==> src/rtl/issueque_int_pkg.sv <==
// Shared constants for the integer issue queue: default geometry and the
// ALU opcode/funct encodings also used by issueint.
package issueque_int_pkg;

    localparam int OP_W          = 6;
    localparam int ISSUEQ_DEPTH  = 4;
    localparam int ISSUEQ_TAG_W  = 6;
    localparam int ISSUEQ_DATA_W = 32;

    localparam logic [OP_W-1:0] OP_ADD = 6'h20;
    localparam logic [OP_W-1:0] OP_SUB = 6'h22;
    localparam logic [OP_W-1:0] OP_AND = 6'h24;
    localparam logic [OP_W-1:0] OP_OR  = 6'h25;

endpackage

==> src/rtl/issueque_int_if.sv <==
// Dispatch, CDB snoop and issue-side signals of the integer issue queue.
// master = dispatcher/CDB/arbiter side, slave = the queue itself.
interface issueque_int_if
    import issueque_int_pkg::*;
#(
    parameter int TAG_W  = ISSUEQ_TAG_W,
    parameter int DATA_W = ISSUEQ_DATA_W
);
    logic              dispatch_valid;
    logic [OP_W-1:0]   dispatch_opcode;
    logic [DATA_W-1:0] dispatch_rsdata;
    logic              dispatch_rsvalid;
    logic [TAG_W-1:0]  dispatch_rstag;
    logic [DATA_W-1:0] dispatch_rtdata;
    logic              dispatch_rtvalid;
    logic [TAG_W-1:0]  dispatch_rttag;
    logic [TAG_W-1:0]  dispatch_rdtag;
    logic              issueque_full;
    logic              cdb_valid;
    logic [TAG_W-1:0]  cdb_tag;
    logic [DATA_W-1:0] cdb_data;
    logic              issueint_grant;
    logic              issueint_ready;
    logic [OP_W-1:0]   issueint_opcode;
    logic [DATA_W-1:0] issueint_rsdata;
    logic [DATA_W-1:0] issueint_rtdata;
    logic [TAG_W-1:0]  issueint_rdtag;

    modport master (
        output dispatch_valid, dispatch_opcode, dispatch_rsdata, dispatch_rsvalid,
               dispatch_rstag, dispatch_rtdata, dispatch_rtvalid, dispatch_rttag,
               dispatch_rdtag, cdb_valid, cdb_tag, cdb_data, issueint_grant,
        input  issueque_full, issueint_ready, issueint_opcode, issueint_rsdata,
               issueint_rtdata, issueint_rdtag
    );

    modport slave (
        input  dispatch_valid, dispatch_opcode, dispatch_rsdata, dispatch_rsvalid,
               dispatch_rstag, dispatch_rtdata, dispatch_rtvalid, dispatch_rttag,
               dispatch_rdtag, cdb_valid, cdb_tag, cdb_data, issueint_grant,
        output issueque_full, issueint_ready, issueint_opcode, issueint_rsdata,
               issueint_rtdata, issueint_rdtag
    );
endinterface

==> src/rtl/issueque_select.sv <==
// Lowest-index priority encoder: one-hot grant, binary index and found flag.
module issueque_select #(
    parameter  int DEPTH = 4,
    localparam int IDX_W = $clog2(DEPTH)
) (
    input  logic [DEPTH-1:0] eligible,
    output logic [DEPTH-1:0] grant,
    output logic [IDX_W-1:0] index,
    output logic             found
);
    // seen[i] is set when any entry below i is eligible
    logic [DEPTH:0] seen;

    assign seen[0] = 1'b0;

    generate
        for (genvar gi = 0; gi < DEPTH; gi++) begin : g_chain
            assign grant[gi]  = eligible[gi] & ~seen[gi];
            assign seen[gi+1] = seen[gi] | eligible[gi];
        end
    endgenerate

    assign found = seen[DEPTH];

    always_comb begin
        index = '0;
        for (int i = 0; i < DEPTH; i++) begin
            if (grant[i]) index = IDX_W'(i);
        end
    end
endmodule

==> src/rtl/issueque_int.sv <==
// Collapsing integer issue queue: CDB wakeup, oldest-ready select, and a
// registered issue port feeding issueint directly.
module issueque_int
    import issueque_int_pkg::*;
#(
    parameter int DEPTH  = ISSUEQ_DEPTH,
    parameter int TAG_W  = ISSUEQ_TAG_W,
    parameter int DATA_W = ISSUEQ_DATA_W
) (
    input  logic clk,
    input  logic reset,
    input  logic flush,
    issueque_int_if.slave bus
);
    localparam int CNT_W = $clog2(DEPTH + 1);
    localparam int IDX_W = $clog2(DEPTH);

    typedef struct packed {
        logic              valid;
        logic [OP_W-1:0]   opcode;
        logic [DATA_W-1:0] rsdata;
        logic              rsvalid;
        logic [TAG_W-1:0]  rstag;
        logic [DATA_W-1:0] rtdata;
        logic              rtvalid;
        logic [TAG_W-1:0]  rttag;
        logic [TAG_W-1:0]  rdtag;
    } entry_t;

    // Tags are only looked at while the operand is still pending.
    function automatic entry_t wake_entry(input entry_t e, input logic cv,
                                          input logic [TAG_W-1:0] ct,
                                          input logic [DATA_W-1:0] cd);
        entry_t r = e;
        if (cv && e.valid && !e.rsvalid && (e.rstag == ct)) begin
            r.rsvalid = 1'b1;
            r.rsdata  = cd;
        end
        if (cv && e.valid && !e.rtvalid && (e.rttag == ct)) begin
            r.rtvalid = 1'b1;
            r.rtdata  = cd;
        end
        return r;
    endfunction

    entry_t            q_reg  [DEPTH];
    entry_t            q_next [DEPTH];
    entry_t            woken  [DEPTH];
    entry_t            disp_entry;
    entry_t            winner;
    logic [CNT_W-1:0]  count_reg, count_next;
    logic [DEPTH-1:0]  eligible, sel_grant;
    logic [IDX_W-1:0]  sel_idx, wr_idx;
    logic              sel_found, do_issue, accept, full;
    logic              ready_reg;
    logic [OP_W-1:0]   opcode_reg;
    logic [DATA_W-1:0] rsdata_reg, rtdata_reg;
    logic [TAG_W-1:0]  rdtag_reg;

    generate
        for (genvar gi = 0; gi < DEPTH; gi++) begin : g_entry
            assign eligible[gi] = q_reg[gi].valid & q_reg[gi].rsvalid & q_reg[gi].rtvalid;
            assign woken[gi]    = wake_entry(q_reg[gi], bus.cdb_valid, bus.cdb_tag, bus.cdb_data);
        end
    endgenerate

    issueque_select #(.DEPTH(DEPTH)) u_select (
        .eligible (eligible),
        .grant    (sel_grant),
        .index    (sel_idx),
        .found    (sel_found)
    );

    assign full     = (count_reg == CNT_W'(DEPTH));
    assign do_issue = sel_found & bus.issueint_grant;
    assign accept   = bus.dispatch_valid & ~full;
    assign wr_idx   = IDX_W'(count_reg - CNT_W'(do_issue));

    always_comb begin
        entry_t d;
        d         = '0;
        d.valid   = 1'b1;
        d.opcode  = bus.dispatch_opcode;
        d.rsdata  = bus.dispatch_rsdata;
        d.rsvalid = bus.dispatch_rsvalid;
        d.rstag   = bus.dispatch_rstag;
        d.rtdata  = bus.dispatch_rtdata;
        d.rtvalid = bus.dispatch_rtvalid;
        d.rttag   = bus.dispatch_rttag;
        d.rdtag   = bus.dispatch_rdtag;
        disp_entry = wake_entry(d, bus.cdb_valid, bus.cdb_tag, bus.cdb_data);
    end

    always_comb begin
        winner = '0;
        for (int i = 0; i < DEPTH; i++) begin
            if (sel_grant[i]) winner = winner | q_reg[i];
        end
    end

    // Collapse above the issued slot, then append the dispatched op at the tail.
    always_comb begin
        for (int i = 0; i < DEPTH; i++) q_next[i] = woken[i];
        if (do_issue) begin
            for (int i = 0; i < DEPTH - 1; i++) begin
                if (i >= int'(sel_idx)) q_next[i] = woken[i+1];
            end
            q_next[DEPTH-1] = '0;
        end
        if (accept) q_next[wr_idx] = disp_entry;
        count_next = count_reg - CNT_W'(do_issue) + CNT_W'(accept);
    end

    always_ff @(posedge clk) begin
        if (reset) begin
            for (int i = 0; i < DEPTH; i++) q_reg[i] <= '0;
            count_reg  <= '0;
            ready_reg  <= 1'b0;
            opcode_reg <= '0;
            rsdata_reg <= '0;
            rtdata_reg <= '0;
            rdtag_reg  <= '0;
        end else if (flush) begin
            for (int i = 0; i < DEPTH; i++) q_reg[i] <= '0;
            count_reg <= '0;
            ready_reg <= 1'b0;
        end else begin
            for (int i = 0; i < DEPTH; i++) q_reg[i] <= q_next[i];
            count_reg <= count_next;
            ready_reg <= do_issue;
            if (do_issue) begin
                opcode_reg <= winner.opcode;
                rsdata_reg <= winner.rsdata;
                rtdata_reg <= winner.rtdata;
                rdtag_reg  <= winner.rdtag;
            end
        end
    end

    assign bus.issueque_full   = full;
    assign bus.issueint_ready  = ready_reg;
    assign bus.issueint_opcode = opcode_reg;
    assign bus.issueint_rsdata = rsdata_reg;
    assign bus.issueint_rtdata = rtdata_reg;
    assign bus.issueint_rdtag  = rdtag_reg;
endmodule

==> src/flat_wrapper.sv <==
// flat-port wrapper written by rule: the top's interface ports become plain ports
module issueque_int_flat import issueque_int_pkg::*;
#(
    parameter int DEPTH  = ISSUEQ_DEPTH,
    parameter int TAG_W  = ISSUEQ_TAG_W,
    parameter int DATA_W = ISSUEQ_DATA_W
)
  (clk, reset, flush, bus_dispatch_valid, bus_dispatch_opcode, bus_dispatch_rsdata, bus_dispatch_rsvalid, bus_dispatch_rstag, bus_dispatch_rtdata, bus_dispatch_rtvalid, bus_dispatch_rttag, bus_dispatch_rdtag, bus_cdb_valid, bus_cdb_tag, bus_cdb_data, bus_issueint_grant, bus_issueque_full, bus_issueint_ready, bus_issueint_opcode, bus_issueint_rsdata, bus_issueint_rtdata, bus_issueint_rdtag);
  issueque_int_if #(.TAG_W(TAG_W), .DATA_W(DATA_W)) bus_i ();
  input  logic clk;
  input  logic reset;
  input  logic flush;
  input wire logic [$bits(bus_i.dispatch_valid)-1:0] bus_dispatch_valid;
  input wire logic [$bits(bus_i.dispatch_opcode)-1:0] bus_dispatch_opcode;
  input wire logic [$bits(bus_i.dispatch_rsdata)-1:0] bus_dispatch_rsdata;
  input wire logic [$bits(bus_i.dispatch_rsvalid)-1:0] bus_dispatch_rsvalid;
  input wire logic [$bits(bus_i.dispatch_rstag)-1:0] bus_dispatch_rstag;
  input wire logic [$bits(bus_i.dispatch_rtdata)-1:0] bus_dispatch_rtdata;
  input wire logic [$bits(bus_i.dispatch_rtvalid)-1:0] bus_dispatch_rtvalid;
  input wire logic [$bits(bus_i.dispatch_rttag)-1:0] bus_dispatch_rttag;
  input wire logic [$bits(bus_i.dispatch_rdtag)-1:0] bus_dispatch_rdtag;
  input wire logic [$bits(bus_i.cdb_valid)-1:0] bus_cdb_valid;
  input wire logic [$bits(bus_i.cdb_tag)-1:0] bus_cdb_tag;
  input wire logic [$bits(bus_i.cdb_data)-1:0] bus_cdb_data;
  input wire logic [$bits(bus_i.issueint_grant)-1:0] bus_issueint_grant;
  output wire logic [$bits(bus_i.issueque_full)-1:0] bus_issueque_full;
  output wire logic [$bits(bus_i.issueint_ready)-1:0] bus_issueint_ready;
  output wire logic [$bits(bus_i.issueint_opcode)-1:0] bus_issueint_opcode;
  output wire logic [$bits(bus_i.issueint_rsdata)-1:0] bus_issueint_rsdata;
  output wire logic [$bits(bus_i.issueint_rtdata)-1:0] bus_issueint_rtdata;
  output wire logic [$bits(bus_i.issueint_rdtag)-1:0] bus_issueint_rdtag;
  assign bus_i.dispatch_valid = bus_dispatch_valid;
  assign bus_i.dispatch_opcode = bus_dispatch_opcode;
  assign bus_i.dispatch_rsdata = bus_dispatch_rsdata;
  assign bus_i.dispatch_rsvalid = bus_dispatch_rsvalid;
  assign bus_i.dispatch_rstag = bus_dispatch_rstag;
  assign bus_i.dispatch_rtdata = bus_dispatch_rtdata;
  assign bus_i.dispatch_rtvalid = bus_dispatch_rtvalid;
  assign bus_i.dispatch_rttag = bus_dispatch_rttag;
  assign bus_i.dispatch_rdtag = bus_dispatch_rdtag;
  assign bus_i.cdb_valid = bus_cdb_valid;
  assign bus_i.cdb_tag = bus_cdb_tag;
  assign bus_i.cdb_data = bus_cdb_data;
  assign bus_i.issueint_grant = bus_issueint_grant;
  assign bus_issueque_full = bus_i.issueque_full;
  assign bus_issueint_ready = bus_i.issueint_ready;
  assign bus_issueint_opcode = bus_i.issueint_opcode;
  assign bus_issueint_rsdata = bus_i.issueint_rsdata;
  assign bus_issueint_rtdata = bus_i.issueint_rtdata;
  assign bus_issueint_rdtag = bus_i.issueint_rdtag;
  issueque_int #(.DEPTH(DEPTH), .TAG_W(TAG_W), .DATA_W(DATA_W)) u_core (.clk(clk), .reset(reset), .flush(flush), .bus(bus_i));
endmodule
==> config.mk <==
export PLATFORM = asap7
export DESIGN_NAME = issueque_int_flat
export DESIGN_NICKNAME = d
export VERILOG_FILES = /design/src/rtl/issueque_int_pkg.sv /design/src/rtl/issueque_int_if.sv /design/src/rtl/issueque_select.sv /design/src/rtl/issueque_int.sv /design/src/flat_wrapper.sv
export SDC_FILE = /design/constraint.sdc
export NUM_CORES = 1
export LEC_CHECK = 0
export BUFFER_PORTS_ARGS = -buffer_cell BUFx4_ASAP7_75t_R
export CAP_MARGIN = 15
export CELL_PAD_IN_SITES_DETAIL_PLACEMENT = 1
export CELL_PAD_IN_SITES_GLOBAL_PLACEMENT = 2
export CORE_MARGIN = 2
export CORE_UTILIZATION = 41
export CORNER = BC
export DETAILED_ROUTE_END_ITERATION = 6
export GPL_TIMING_DRIVEN = 0
export PLACE_DENSITY = 0.91
export SLEW_MARGIN = 5
export SYNTH_ARGS = -nofsm -noshare
export SYNTH_HDL_FRONTEND = slang
export SYNTH_SLANG_ARGS = --single-unit
export TNS_END_PERCENT = 5
==> constraint.sdc <==
# times in ps, capacitances in fF
create_clock -name clk -period 363 [get_ports clk]
set_clock_uncertainty 20 [all_clocks]
set_input_delay 36.3 -clock clk [delete_from_list [all_inputs] [get_ports clk]]
set_output_delay 36.3 -clock clk [all_outputs]
set_load 0.5 [all_outputs]
**Word level (Yosys, flattened, before mapping)**

Memories as Yosys holds them, arrays and structs flattened.
Index checks and enable logic that the tools add are counted.

- Bits in writable memories: 364
- Input bits: 134
- Memories: 1
- Register bits after elaboration: 80

Memories:

| name | words | bits a word | read ports | clocked after Yosys merged registers in | wr ports | line | text |
|---|---|---|---|---|---|---|---|
| u_core.q_reg | 4 | 91 | 4 | 0 | 4 | issueque_int.sv:46 | `entry_t q_reg [DEPTH];` |

- Add/subtract/negate cells: 2
- Multiplexer cells: 41
- Equal/unequal tests: 11
- Reduce and logical (&&, ||, !) cells: 37
- Order comparisons: 5
- Bitwise gates (word level): 33

Operator list:

| cell | number |
|---|---|
| $mux W91 | 12 |
| $mux W364 | 2 |
| $bwmux W364 | 1 |
| $mux W90 | 4 |
| $mux W33 | 10 |
| $or A90 B90 Y90 | 3 |
| $demux W91 S2 | 1 |
| $eq A6 B6 Y1 | 10 |
| $logic_and A1 B1 Y1 | 25 |
| $and A1 B1 Y1 | 13 |
| $or A1 B1 Y1 | 11 |
| $logic_not A1 Y1 | 10 |
| $mux W1 | 9 |
| $not A1 Y1 | 5 |
| $ge A1 B2 Y1 const A | 2 |
| $mux W2 | 2 |
| $add A3 B1 Y3 | 1 |
| $eq A3 B3 Y1 const B | 1 |
| $ge A3 B3 Y1 const B | 1 |
| $lt A3 B1 Y1 const B | 1 |
| $not A2 Y3 | 1 |
| $sub A3 B1 Y3 | 1 |
| $ge A2 B2 Y1 const A | 1 |
| $reduce_and A2 Y1 | 1 |
| $reduce_or A2 Y1 | 1 |

**Depth between registers and ports, before layout**

Gate-level depths: netlist of run 1.
An unclocked memory read counts as a cell.

- Depth after elaboration: 16
- Gate-level depth with buffers: 10
- Depth with buffers taken out: 6

**Hierarchy**

A second synthesis of run 1 with hierarchy kept.

- Cell total of the unflattened synthesis: 3228
- Area total of the unflattened synthesis: 386.195 um^2

By module, submodules not included:

| module | cells an instance | times used | area each (um^2) |
|---|---|---|---|
| issueque_int | 3217 | 1 | 385.145 |
| issueque_select | 11 | 1 | 1.050 |

**Worst setup path after synthesis of run 1**

No wires, ideal clock.

- Path kind: flip-flop to flip-flop
- Start: memory u_core.q_reg[0][51] (netlist name)
- End: memory u_core.q_reg[0][14] (netlist name)
- Path slack: 88.4 ps
- Stages on the path, launching flop included: 11
- Arrival time: 239.5 ps
- Cell sequence: DFFHQNx1 > OA33x2 > BUFx6f > AO21x2 > OR4x1 > BUFx6f > AND2x4 > BUFx12f > BUFx12f > NOR2x1 > OA31x2

RTL lines:

| item | line |
|---|---|
| start: declaration | issueque_int.sv:46 |

==> results of run 1 <==
[cell usage after synthesis, types with 77 or more instances]
library cell          number
AOI21x1_ASAP7_75t_R       86
AND3x1_ASAP7_75t_R       189
AOI211x1_ASAP7_75t_R      77
NAND2x1_ASAP7_75t_R      280
OA211x2_ASAP7_75t_R      392
INVx1_ASAP7_75t_R        267
OA21x2_ASAP7_75t_R       188
OAI22x1_ASAP7_75t_R      129
BUFx2_ASAP7_75t_R        318
AO21x1_ASAP7_75t_R       217
AND2x2_ASAP7_75t_R        99
DFFHQNx1_ASAP7_75t_R     444
[kinds of logic (layout without fill, tap and decap cells)]
family	count (synthesis)	in the layout	share of synthesized area, %
DFF	444	444	31.6
buffers and inverters	634	1199	9.78
AOI/OAI and AO/OA	1266	1266	39.1
and+or+nand+nor	771	771	17.0
xor gates and xnor gates	66	66	2.58
[power breakdown]
group          total [mW]  leakage (nW)  switching [mW]  internal (mW)
registers            1.89          73.1          0.0190           1.87
clock network        1.62          11.5           0.740          0.883
logic               0.540           245           0.296          0.244
[stage by stage]
step                total power, mW  cells  instance area (um^2)  setup TNS [ps]  setup WS, ps
floorplan                      2.27   3181                   410               0          88.4
detailed placement             2.40   3647                   437           -61.1         -3.57
finish                         4.05   4037                   474               0          20.0
CTS                            4.03   4037                   474               0          32.8
global route                   4.10   4037                   474               0          22.2
global placement               2.40   3647                   437           -20.4         -2.55
[worst max-delay path, stage by stage, from the launching register on]
cell                  delay, ps
DFFHQNx1_ASAP7_75t_R         54
OA33x2_ASAP7_75t_R           37
BUFx6f_ASAP7_75t_R           17
AO21x2_ASAP7_75t_R           28
OR4x1_ASAP7_75t_R            31
BUFx6f_ASAP7_75t_R           18
AND2x4_ASAP7_75t_R           21
BUFx12f_ASAP7_75t_R          17
BUFx6f_ASAP7_75t_R           18
AO31x2_ASAP7_75t_R           17
BUFx2_ASAP7_75t_R            13
AOI21x1_ASAP7_75t_R           8
BUFx2_ASAP7_75t_R            16
[area by class of cell]
type	count	area, um^2	area share [%]
Tap cell	291	8.49	1.79
Timing Repair Buffer	518	42.9	9.05
Clock buffer	39	11.1	2.34
Sequential cell	444	129	27.3
Inverter	267	11.7	2.47
Buffer	367	28.4	6.00
Clock inverter	8	0.860	0.182
Multi-Input combinational cell	2103	241	50.8
[final timing paths]
path / endpoint / slack, ps / cells past startpoint
hold reg to reg: u_core.bus.issueint_rsdata[11] / 20 / 1
hold / removal: u_core.q_reg[2][67] / 4 / 4
setup / recovery: u_core.q_reg[0][66] / 20 / 12
setup reg to reg: u_core.q_reg[0][66] / 20 / 12
[per-layer routing]
metal / vias to the layer above / GRT usage [%] / routed length [um]
M1: 12589 / - / -
M2: 20519 / 32.4 / 5480
M3: 3477 / 28.3 / 7360
M4: 396 / 5.14 / 2380
M5: 8 / 4.16 / 785
M6: 0 / 0.110 / 19
M7: - / 0 / 0
==> flow_summary_export.csv, run 1 <==
group,metric,value,unit
drt,drt-initial-drc-count,896,
synthesis,synth-async-reset-ratio,0,%
die,io_count,212,
clock_network,clock-root-buffer,"BUFx8_ASAP7_75t_R",
synthesis,synth.cell_area,410,um^2
critical_path,worst_r2r_startpoint,"u_core.q_reg[0][12]",
critical_path,arrival_time_of_data_at_the_critical_path_endpoint,393,ps
drt,detail_route.wirelength,16.0,mm
drt,post_drt_wl_per_cell,3.97,um
synthesis,post_synth_num_cell_types,41,
synthesis,post-synth-top-area-fraction,31.6,%
global_routing,grt_max_degree,24,
synthesis,synth_area_leader_cell,"DFFHQNx1_ASAP7_75t_R",
synthesis,postSynthCellCount,3181,
synthesis,synth_warnings,1,
min_path,min_path_type,"input pin to flop",
drt,vias_per_cell,9.16,
die,floorplan.initialDensity,41.5,%
synthesis,synth_sequential_area_ratio,31.6,%
outcome,run_status,"completed",
clock_network,cts_repair_resize_count,0,
drt,dr.pass1.iters,6,
die,design.core.area,988,um^2
clock_network,cts_buffers,26,
finish,synth_to_final_area_change,15.4,%
finish,final_cell_mix,"663 x BUFx2_ASAP7_75t_R, 444 x DFFHQNx1_ASAP7_75t_R, 392 x OA211x2_ASAP7_75t_R, 280 x NAND2x1_ASAP7_75t_R, 267 x INVx1_ASAP7_75t_R",
sta,post_layout_min_period,343,ps
pwr,vdd.ir_drop.worst,0.00551,V
die,fp-row-count,116,
pwr,power-per-cell-area,8560,nW/um^2
min_path,min_from,"bus_cdb_data[15]",
drt,vias,36989,
finish,most_common_library_cell_in_the_layout_ignoring_fill_and_taps,"BUFx2_ASAP7_75t_R",
clock_network,cts.path.max_buffers,3,
sta,worst_slew_pin_slew,106,ps
finish,finalNetCount,3861,
sta,final-max-slew-violation-count,0,
synthesis,synth_flop_cell,"DFFHQNx1_ASAP7_75t_R",
die,die_width,35.6,um
critical_path,crit_type,"flop to flop",
sta,timing.final.setup_violations,0,
clock_network,cts_setup_buffers,0,
sta,hold_viol_final,0,
sta,timing.final.crit_share,94.5,%
global_routing,number_of_global_route_vias_before_repair,31930,
sta,rsz0062_at_grt,"false",
synthesis,postSynthAreaPerCell,0.129,um^2
clock_network,cts_h_tree_depth,1,
clock_network,worstSkewPairLatency,81,ps
finish,n_fill_cell,6586,
sta,hold-worst-slack,3.95,ps
pwr,leakagePower,330,nW
clock_network,numClockSinks,444,
global_routing,grt_overflow_total,0,
place,io_buffer_count,175,
critical_path,crit_path_start_kind,"flop",
die,fp.dieArea,1270,um^2
synthesis,nets_in_the_synthesized_netlist,3315,
synthesis,yosys-top-cells-area,"DFFHQNx1_ASAP7_75t_R 32%, OA211x2_ASAP7_75t_R 11%, NAND2x1_ASAP7_75t_R 6.0%",
finish,largest_register_ffs,364,
sta,max_freq,2920,MHz
critical_path,crit_startpoint,"u_core.q_reg[0][12]",
clock_network,cts_tree,"done",
finish,utilization,47.9,%
drt,drc,0,
synthesis,synth.ff_latch_count,444,
place,half_perimeter_wire_length_of_the_detailed_placement_result,11.4,mm
critical_path,critPathCaptureType,"flop",
sta,timing.max_slew.rel_slack,66.8,%
global_routing,global_router_s_overall_resource_usage,14.4,%
clock_network,cts-hold-fix-buffers,343,
place,gp_routability_congestion,0.633,
finish,antenna_cells_inserted,0,
critical_path,critical_path_peak_fanout,10,
drt,antenna_left,0,
critical_path,required,413,ps
global_routing,grt_first_pass_wirelength,22.0,mm
run,drv_cap,0,
die,dieHeight,35.6,um
finish,layout-drive-gt1-share,50.6,%
clock_network,clk_pin_slew_worst_paths,17,ps
Note: power is estimated with default switching activity, not from simulation.
==> run 2, diff against run 1 <==
Settings changed: PLACE_DENSITY 0.91 to default, PLACE_DENSITY_LB_ADDON from default to 0.1.
==> flow_summary_export.csv, run 2 (synthesized netlist as in run 1, its figures left out) <==
group,metric,value,unit
clock_network,cts_buffers,27,
finish,n_fill_cell,6618,
sta,timing.final.setup_violations,0,
sta,hold-worst-slack,4.15,ps
sta,post_layout_min_period,349,ps
critical_path,cpLargestDelayFamily,"buffers and inverters",
sta,timing.final.crit_share,96.3,%
drt,post_drt_wl_per_cell,4.15,um
clock_network,clock-root-buffer,"BUFx8_ASAP7_75t_R",
global_routing,grt_use_m2,34.4,%
critical_path,crit_path_start_kind,"flop",
finish,largest_register_ffs,364,
drt,drt-initial-drc-count,809,
pwr,power-per-cell-area,8570,nW/um^2
global_routing,global_router_s_overall_resource_usage,15.2,%
place,half_perimeter_wire_length_of_the_detailed_placement_result,12.1,mm
global_routing,grt_first_pass_wirelength,23.1,mm
die,fp.dieArea,1270,um^2
outcome,run_status,"completed",
die,design.core.area,988,um^2
critical_path,critical_path_peak_fanout,10,
pwr,leakagePower,334,nW
critical_path,required,414,ps
global_routing,grt.m3_usage,31.0,%
finish,layout.area.seq,129,um^2
clock_network,cts.path.max_buffers,3,
pwr,vdd.ir_drop.worst,0.00556,V
clock_network,clk_pin_slew_worst_paths,18,ps
sta,fin_tns_setup,0,ps
clock_network,worstSkewPairLatency,81,ps
finish,synth_to_final_area_change,16.7,%
drt,routedLengthm2,6.24,mm
clock_network,cts_repair_resize_count,0,
drt,drc,0,
critical_path,critical_path.cell_chain,"OA33x2 -> BUFx6f -> AO21x2 -> OR4x1 -> BUFx6f -> NAND2x2 -> BUFx3 -> AND2x2 -> BUFx2 -> OA21x2 -> BUFx2",
die,die_width,35.6,um
sta,worst_slew_pin_slew,96.7,ps
critical_path,cp_slowest_stage_delay,54,ps
drt,dr_wl_m4,2.10,mm
die,fp-row-count,116,
finish,antenna_cells_inserted,0,
min_path,min_path_type,"input pin to flop",
finish,final_cell_mix,"727 x BUFx2_ASAP7_75t_R, 444 x DFFHQNx1_ASAP7_75t_R, 392 x OA211x2_ASAP7_75t_R, 280 x NAND2x1_ASAP7_75t_R, 267 x INVx1_ASAP7_75t_R",
sta,max_freq,2860,MHz
drt,vias_per_cell,9.14,
sta,final-max-slew-violation-count,0,
global_routing,m4_usage,5.20,%
sta,timing.max_slew.rel_slack,69.8,%
drt,dr.pass1.iters,5,
global_routing,globalRoute.busiestLayer,"M2",
sta,hold_viol_final,0,
drt,vias,37502,
drt,detail_route.wirelength,17.0,mm
global_routing,number_of_global_route_vias_before_repair,33222,
place,io_buffer_count,175,
global_routing,grt_overflow_total,0,
clock_network,cts_tree,"done",
finish,layout-drive-gt1-share,51.4,%
drt,m3WireLength,8.03,mm
finish,finalNetCount,3927,
die,io_count,212,
sta,setup_ws,13.6,ps
sta,rsz0062_at_grt,"false",
run,drv_cap,0,
global_routing,grt_max_degree,24,
clock_network,cts_setup_buffers,0,
finish,stdcell_count,4105,
finish,most_common_library_cell_in_the_layout_ignoring_fill_and_taps,"BUFx2_ASAP7_75t_R",
drt,antenna_left,0,
finish,area_of_combinational_cells_with_multiple_inputs,241,um^2
place,gp_routability_congestion,0.632,
critical_path,critPathCaptureType,"flop",
critical_path,critPathSlowestCell,"DFFHQNx1_ASAP7_75t_R",
die,dieHeight,35.6,um
place,dp_cells,3647,
critical_path,crit_buf_inv,5,
clock_network,cts_h_tree_depth,1,
critical_path,crit_type,"flop to flop",
critical_path,arrival_time_of_data_at_the_critical_path_endpoint,401,ps
die,floorplan.initialDensity,41.5,%
place,placement.setup.worst_slack,11.6,ps
clock_network,numClockSinks,444,
==> run 2: cell types whose count changed in the layout (fill, tap and decap cells not counted), moves of 2 or more <==
cell               previous run  this run
BUFx2_ASAP7_75t_R           663       727
INVx3_ASAP7_75t_R             6         4
INVx6_ASAP7_75t_R             0         3
INVx5_ASAP7_75t_R             1         4
==> run 2: worst paths after layout <==
check | from | endpoint | slack [ps] | cells after the start
worst max-delay path | u_core.q_reg[0][12] | u_core.q_reg[0][88] | 14 | 11
worst min-delay path | bus_cdb_data[20] | u_core.q_reg[1][72] | 4 | 4
worst max register to register | u_core.q_reg[0][12] | u_core.q_reg[0][88] | 14 | 11
worst min register to register | u_core.bus.issueint_rsdata[16] | u_core.bus.issueint_rsdata[16] | 20 | 1
==> run 2: cell type report <==
cell class                 instances  share of cell area, %
multi-input combinational       2103                   50.3
sequential                       444                   27.0
timing repair buffer             583                   9.94
buffer                           367                   5.94
inverter                         267                   2.44
clock buffer                      36                   2.23
tap                              291                   1.77
clock inverter                    14                  0.390
==> run 2: timing repair <==
action,in CTS,in global routing
setup endpoints to repair,0,0
hold buffers,408,0
hold endpoints to repair,393,0
==> run 2: routing by layer <==
metal  share of wire [%]  up-vias
M1                     -    12723
M2                    37    21312
M3                    47     3101
M4                    12      354
M5                   3.7       12
M6                  0.17        0
M7                     0        -
==> run 2: through the flow <==
step | power, mW | instance area (um^2) | util (%)
after global routing | 4.16 | 479 | 48.5
after detailed placement | 2.41 | 437 | 44.2
after CTS | 4.09 | 479 | 48.5
after global placement | 2.40 | 437 | 44.2
final | 4.10 | 479 | 48.5
after floorplan | 2.27 | 410 | -
==> run 2: worst min-delay path, delay by kind of cell <==
family	cells	cell delay, ps
compound gates	2	42
buf+inv	2	34
==> run 2: power by group <==
part	switching, mW	leakage [nW]	internal (mW)	total (mW)
sequential	0.0188	73.1	1.87	1.89
combinational	0.301	249	0.253	0.554
clock	0.785	11.9	0.875	1.66
==> run 3, diff against run 2 <==
Settings changed: CORE_MARGIN 2 to default, CORE_UTILIZATION 41 to 37, SETUP_SLACK_MARGIN from default to 40.0.
Clock period 363 ps to 310 ps, I/O delays scaled along.
==> flow_summary_export.csv, run 3 (synthesized netlist as in run 1, its figures left out) <==
group,metric,value,unit
outcome,run_status,"completed",
sta,rsz0062_at_grt,"true",
critical_path,crit_end,"u_core.q_reg[1][80]",
clock_network,numClockSinks,444,
die,fp-row-count,123,
drt,post_drt_wl_per_cell,4.29,um
critical_path,critical_path_peak_fanout,10,
critical_path,crit_type,"flop to flop",
finish,final_cell_mix,"684 x BUFx2_ASAP7_75t_R, 442 x DFFHQNx1_ASAP7_75t_R, 392 x OA211x2_ASAP7_75t_R, 278 x NAND2x1_ASAP7_75t_R, 267 x INVx1_ASAP7_75t_R",
die,dieHeight,35.3,um
global_routing,global_router_s_overall_resource_usage,16.5,%
global_routing,grt_max_degree,23,
global_routing,m4_usage,4.50,%
drt,drc,0,
die,fp.dieArea,1250,um^2
sta,max_freq,3250,MHz
finish,most_common_library_cell_in_the_layout_ignoring_fill_and_taps,"BUFx2_ASAP7_75t_R",
global_routing,grt_use_m2,38.1,%
finish,antenna_cells_inserted,0,
critical_path,critPathCaptureType,"flop",
clock_network,worstSkewPairLatency,84,ps
pwr,p_switching,1.26,mW
clock_network,clk_pin_slew_worst_paths,17,ps
drt,vias_per_cell,9.18,
finish,finalNetCount,3950,
drt,drt-initial-drc-count,990,
critical_path,r2r.worst_path.cells,10,
pwr,leakagePower,340,nW
pwr,power-per-cell-area,9940,nW/um^2
drt,antenna_left,0,
min_path,min_path_type,"input pin to flop",
place,half_perimeter_wire_length_of_the_detailed_placement_result,12.3,mm
finish,synth_to_final_area_change,18.0,%
place,io_buffer_count,175,
sta,hold_viol_final,0,
global_routing,grt_overflow_total,0,
place,cell_area_after_placement,437,um^2
sta,post_layout_min_period,307,ps
critical_path,reg2reg_capture_point,"u_core.q_reg[1][80]",
sta,timing.final.setup_violations,0,
die,io_count,212,
critical_path,worst_r2r_startpoint,"u_core.q_reg[0][51]",
sta,timing.max_slew.rel_slack,77.4,%
sta,worst_slew_pin_slew,72.3,ps
critical_path,required,362,ps
drt,dr.pass1.iters,4,
global_routing,number_of_global_route_vias_before_repair,33500,
pwr,power.share.combinational,14.2,%
pwr,power.sequential.fraction,46.1,%
finish,n_fill_cell,7043,
sta,fin_tns_setup,0,ps
drt,vias,38036,
clock_network,cts_h_tree_depth,1,
pwr,p_int,3.54,mW
clock_network,clock-root-buffer,"BUFx8_ASAP7_75t_R",
critical_path,crit_startpoint,"u_core.q_reg[0][51]",
clock_network,cts_tree,"done",
sta,final-max-slew-violation-count,0,
die,die_width,35.3,um
sta,timing.final.crit_share,99.1,%
place,gp_routability_congestion,0.617,
finish,layout-drive-gt1-share,52.0,%
clock_network,cts.path.max_buffers,3,
global_routing,grt_first_pass_wirelength,23.9,mm
critical_path,regToRegSetupSlack,3,ps
die,floorplan.initialDensity,37.1,%
min_path,worst_hold_path.num_cells,7,
pwr,clock_power_share,39.8,%
pwr,power_switching_share,26.3,%
finish,layout.cell_area.non_filler,484,um^2
global_routing,globalRoute.busiestLayer,"M2",
die,design.core.area,1100,um^2
drt,detail_route.wirelength,17.8,mm
critical_path,crit_path_start_kind,"flop",
finish,largest_register_ffs,364,
critical_path,arrival_time_of_data_at_the_critical_path_endpoint,360,ps
sta,hold-worst-slack,5.38,ps
clock_network,cts_buffers,27,
min_path,min_from,"bus_dispatch_rsdata[8]",
run,drv_cap,0,
global_routing,grt.m3_usage,33.9,%
pwr,vdd.ir_drop.worst,0.00672,V
## run 3: cell types whose count changed in the layout (fill, tap and decap cells not counted), sizes merged
| cell | before | now |
|---|---|---|
| CKINVDC | 2 | 0 |
| BUF | 986 | 1015 |
| INV | 279 | 274 |
## run 3: cell type report
class / count / area (um^2) / share of cell area, %
Sequential cell: 444 / 130 / 26.8
Tap cell: 308 / 8.98 / 1.86
Multi-Input combinational cell: 2103 / 241 / 49.9
Timing Repair Buffer: 606 / 50.3 / 10.4
Clock buffer: 42 / 11.3 / 2.33
Clock inverter: 7 / 0.583 / 0.120
Buffer: 367 / 30.4 / 6.28
Inverter: 267 / 11.7 / 2.41
## run 3: power by group through the flow
stage | clock network, mW | registers [mW] | logic [mW]
global route | 1.97 | 2.21 | 0.698
global placement | 0 | 2.29 | 0.529
finish | 1.91 | 2.21 | 0.682
floorplan | 0 | 2.28 | 0.368
detailed placement | 0 | 2.29 | 0.533
CTS | 1.91 | 2.22 | 0.668
## run 3: worst min path at each step
stage / to
after floorplan: u_core.bus.issueint_opcode[0]
after global placement: u_core.bus.issueint_rsdata[21]
after detailed placement: u_core.bus.issueint_rtdata[9]
after CTS: u_core.q_reg[3][22]
after global routing: u_core.q_reg[1][74]
final: u_core.q_reg[0][60]
## run 3: layer usage
| layer | wire length, um | vias up | part of all wire [%] |
|---|---|---|---|
| M1 | - | 12766 | - |
| M7 | 1 | - | 0.0056 |
| M4 | 1880 | 329 | 11 |
| M3 | 8460 | 2988 | 48 |
| M2 | 6750 | 21945 | 38 |
| M6 | 3 | 2 | 0.017 |
| M5 | 668 | 6 | 3.8 |
## run 3: metrics by stage
| stage | worst slack (ps) | power [mW] | util (%) | std cells |
|---|---|---|---|---|
| after floorplan | 38.8 | 2.65 | - | 3181 |
| after global placement | -45.2 | 2.82 | 39.6 | 3664 |
| after detailed placement | -47.1 | 2.82 | 39.6 | 3664 |
| after CTS | 8.51 | 4.80 | 43.7 | 4141 |
| after global routing | 2.76 | 4.88 | 43.8 | 4144 |
| final | 2.66 | 4.81 | 43.8 | 4144 |
## run 3: timing repair
action,CTS,global route
hold buffers,404,0
hold endpoints to repair,407,0
setup endpoints to repair,416,432
pin swaps,8,5
gates resized for setup,83,17
gates cloned,6,0
setup buffers,18,3
## run 3: worst max-delay path, cell delays in order (launching register included)
cell,delay (ps)
DFFHQNx1_ASAP7_75t_R,47
OA33x2_ASAP7_75t_R,38
BUFx6f_ASAP7_75t_R,17
NOR2x1_ASAP7_75t_R,13
BUFx3_ASAP7_75t_R,27
AO21x1_ASAP7_75t_R,18
BUFx2_ASAP7_75t_R,23
BUFx2_ASAP7_75t_R,34
OAI22x1_ASAP7_75t_R,15
AO21x1_ASAP7_75t_R,18
OA211x2_ASAP7_75t_R,21
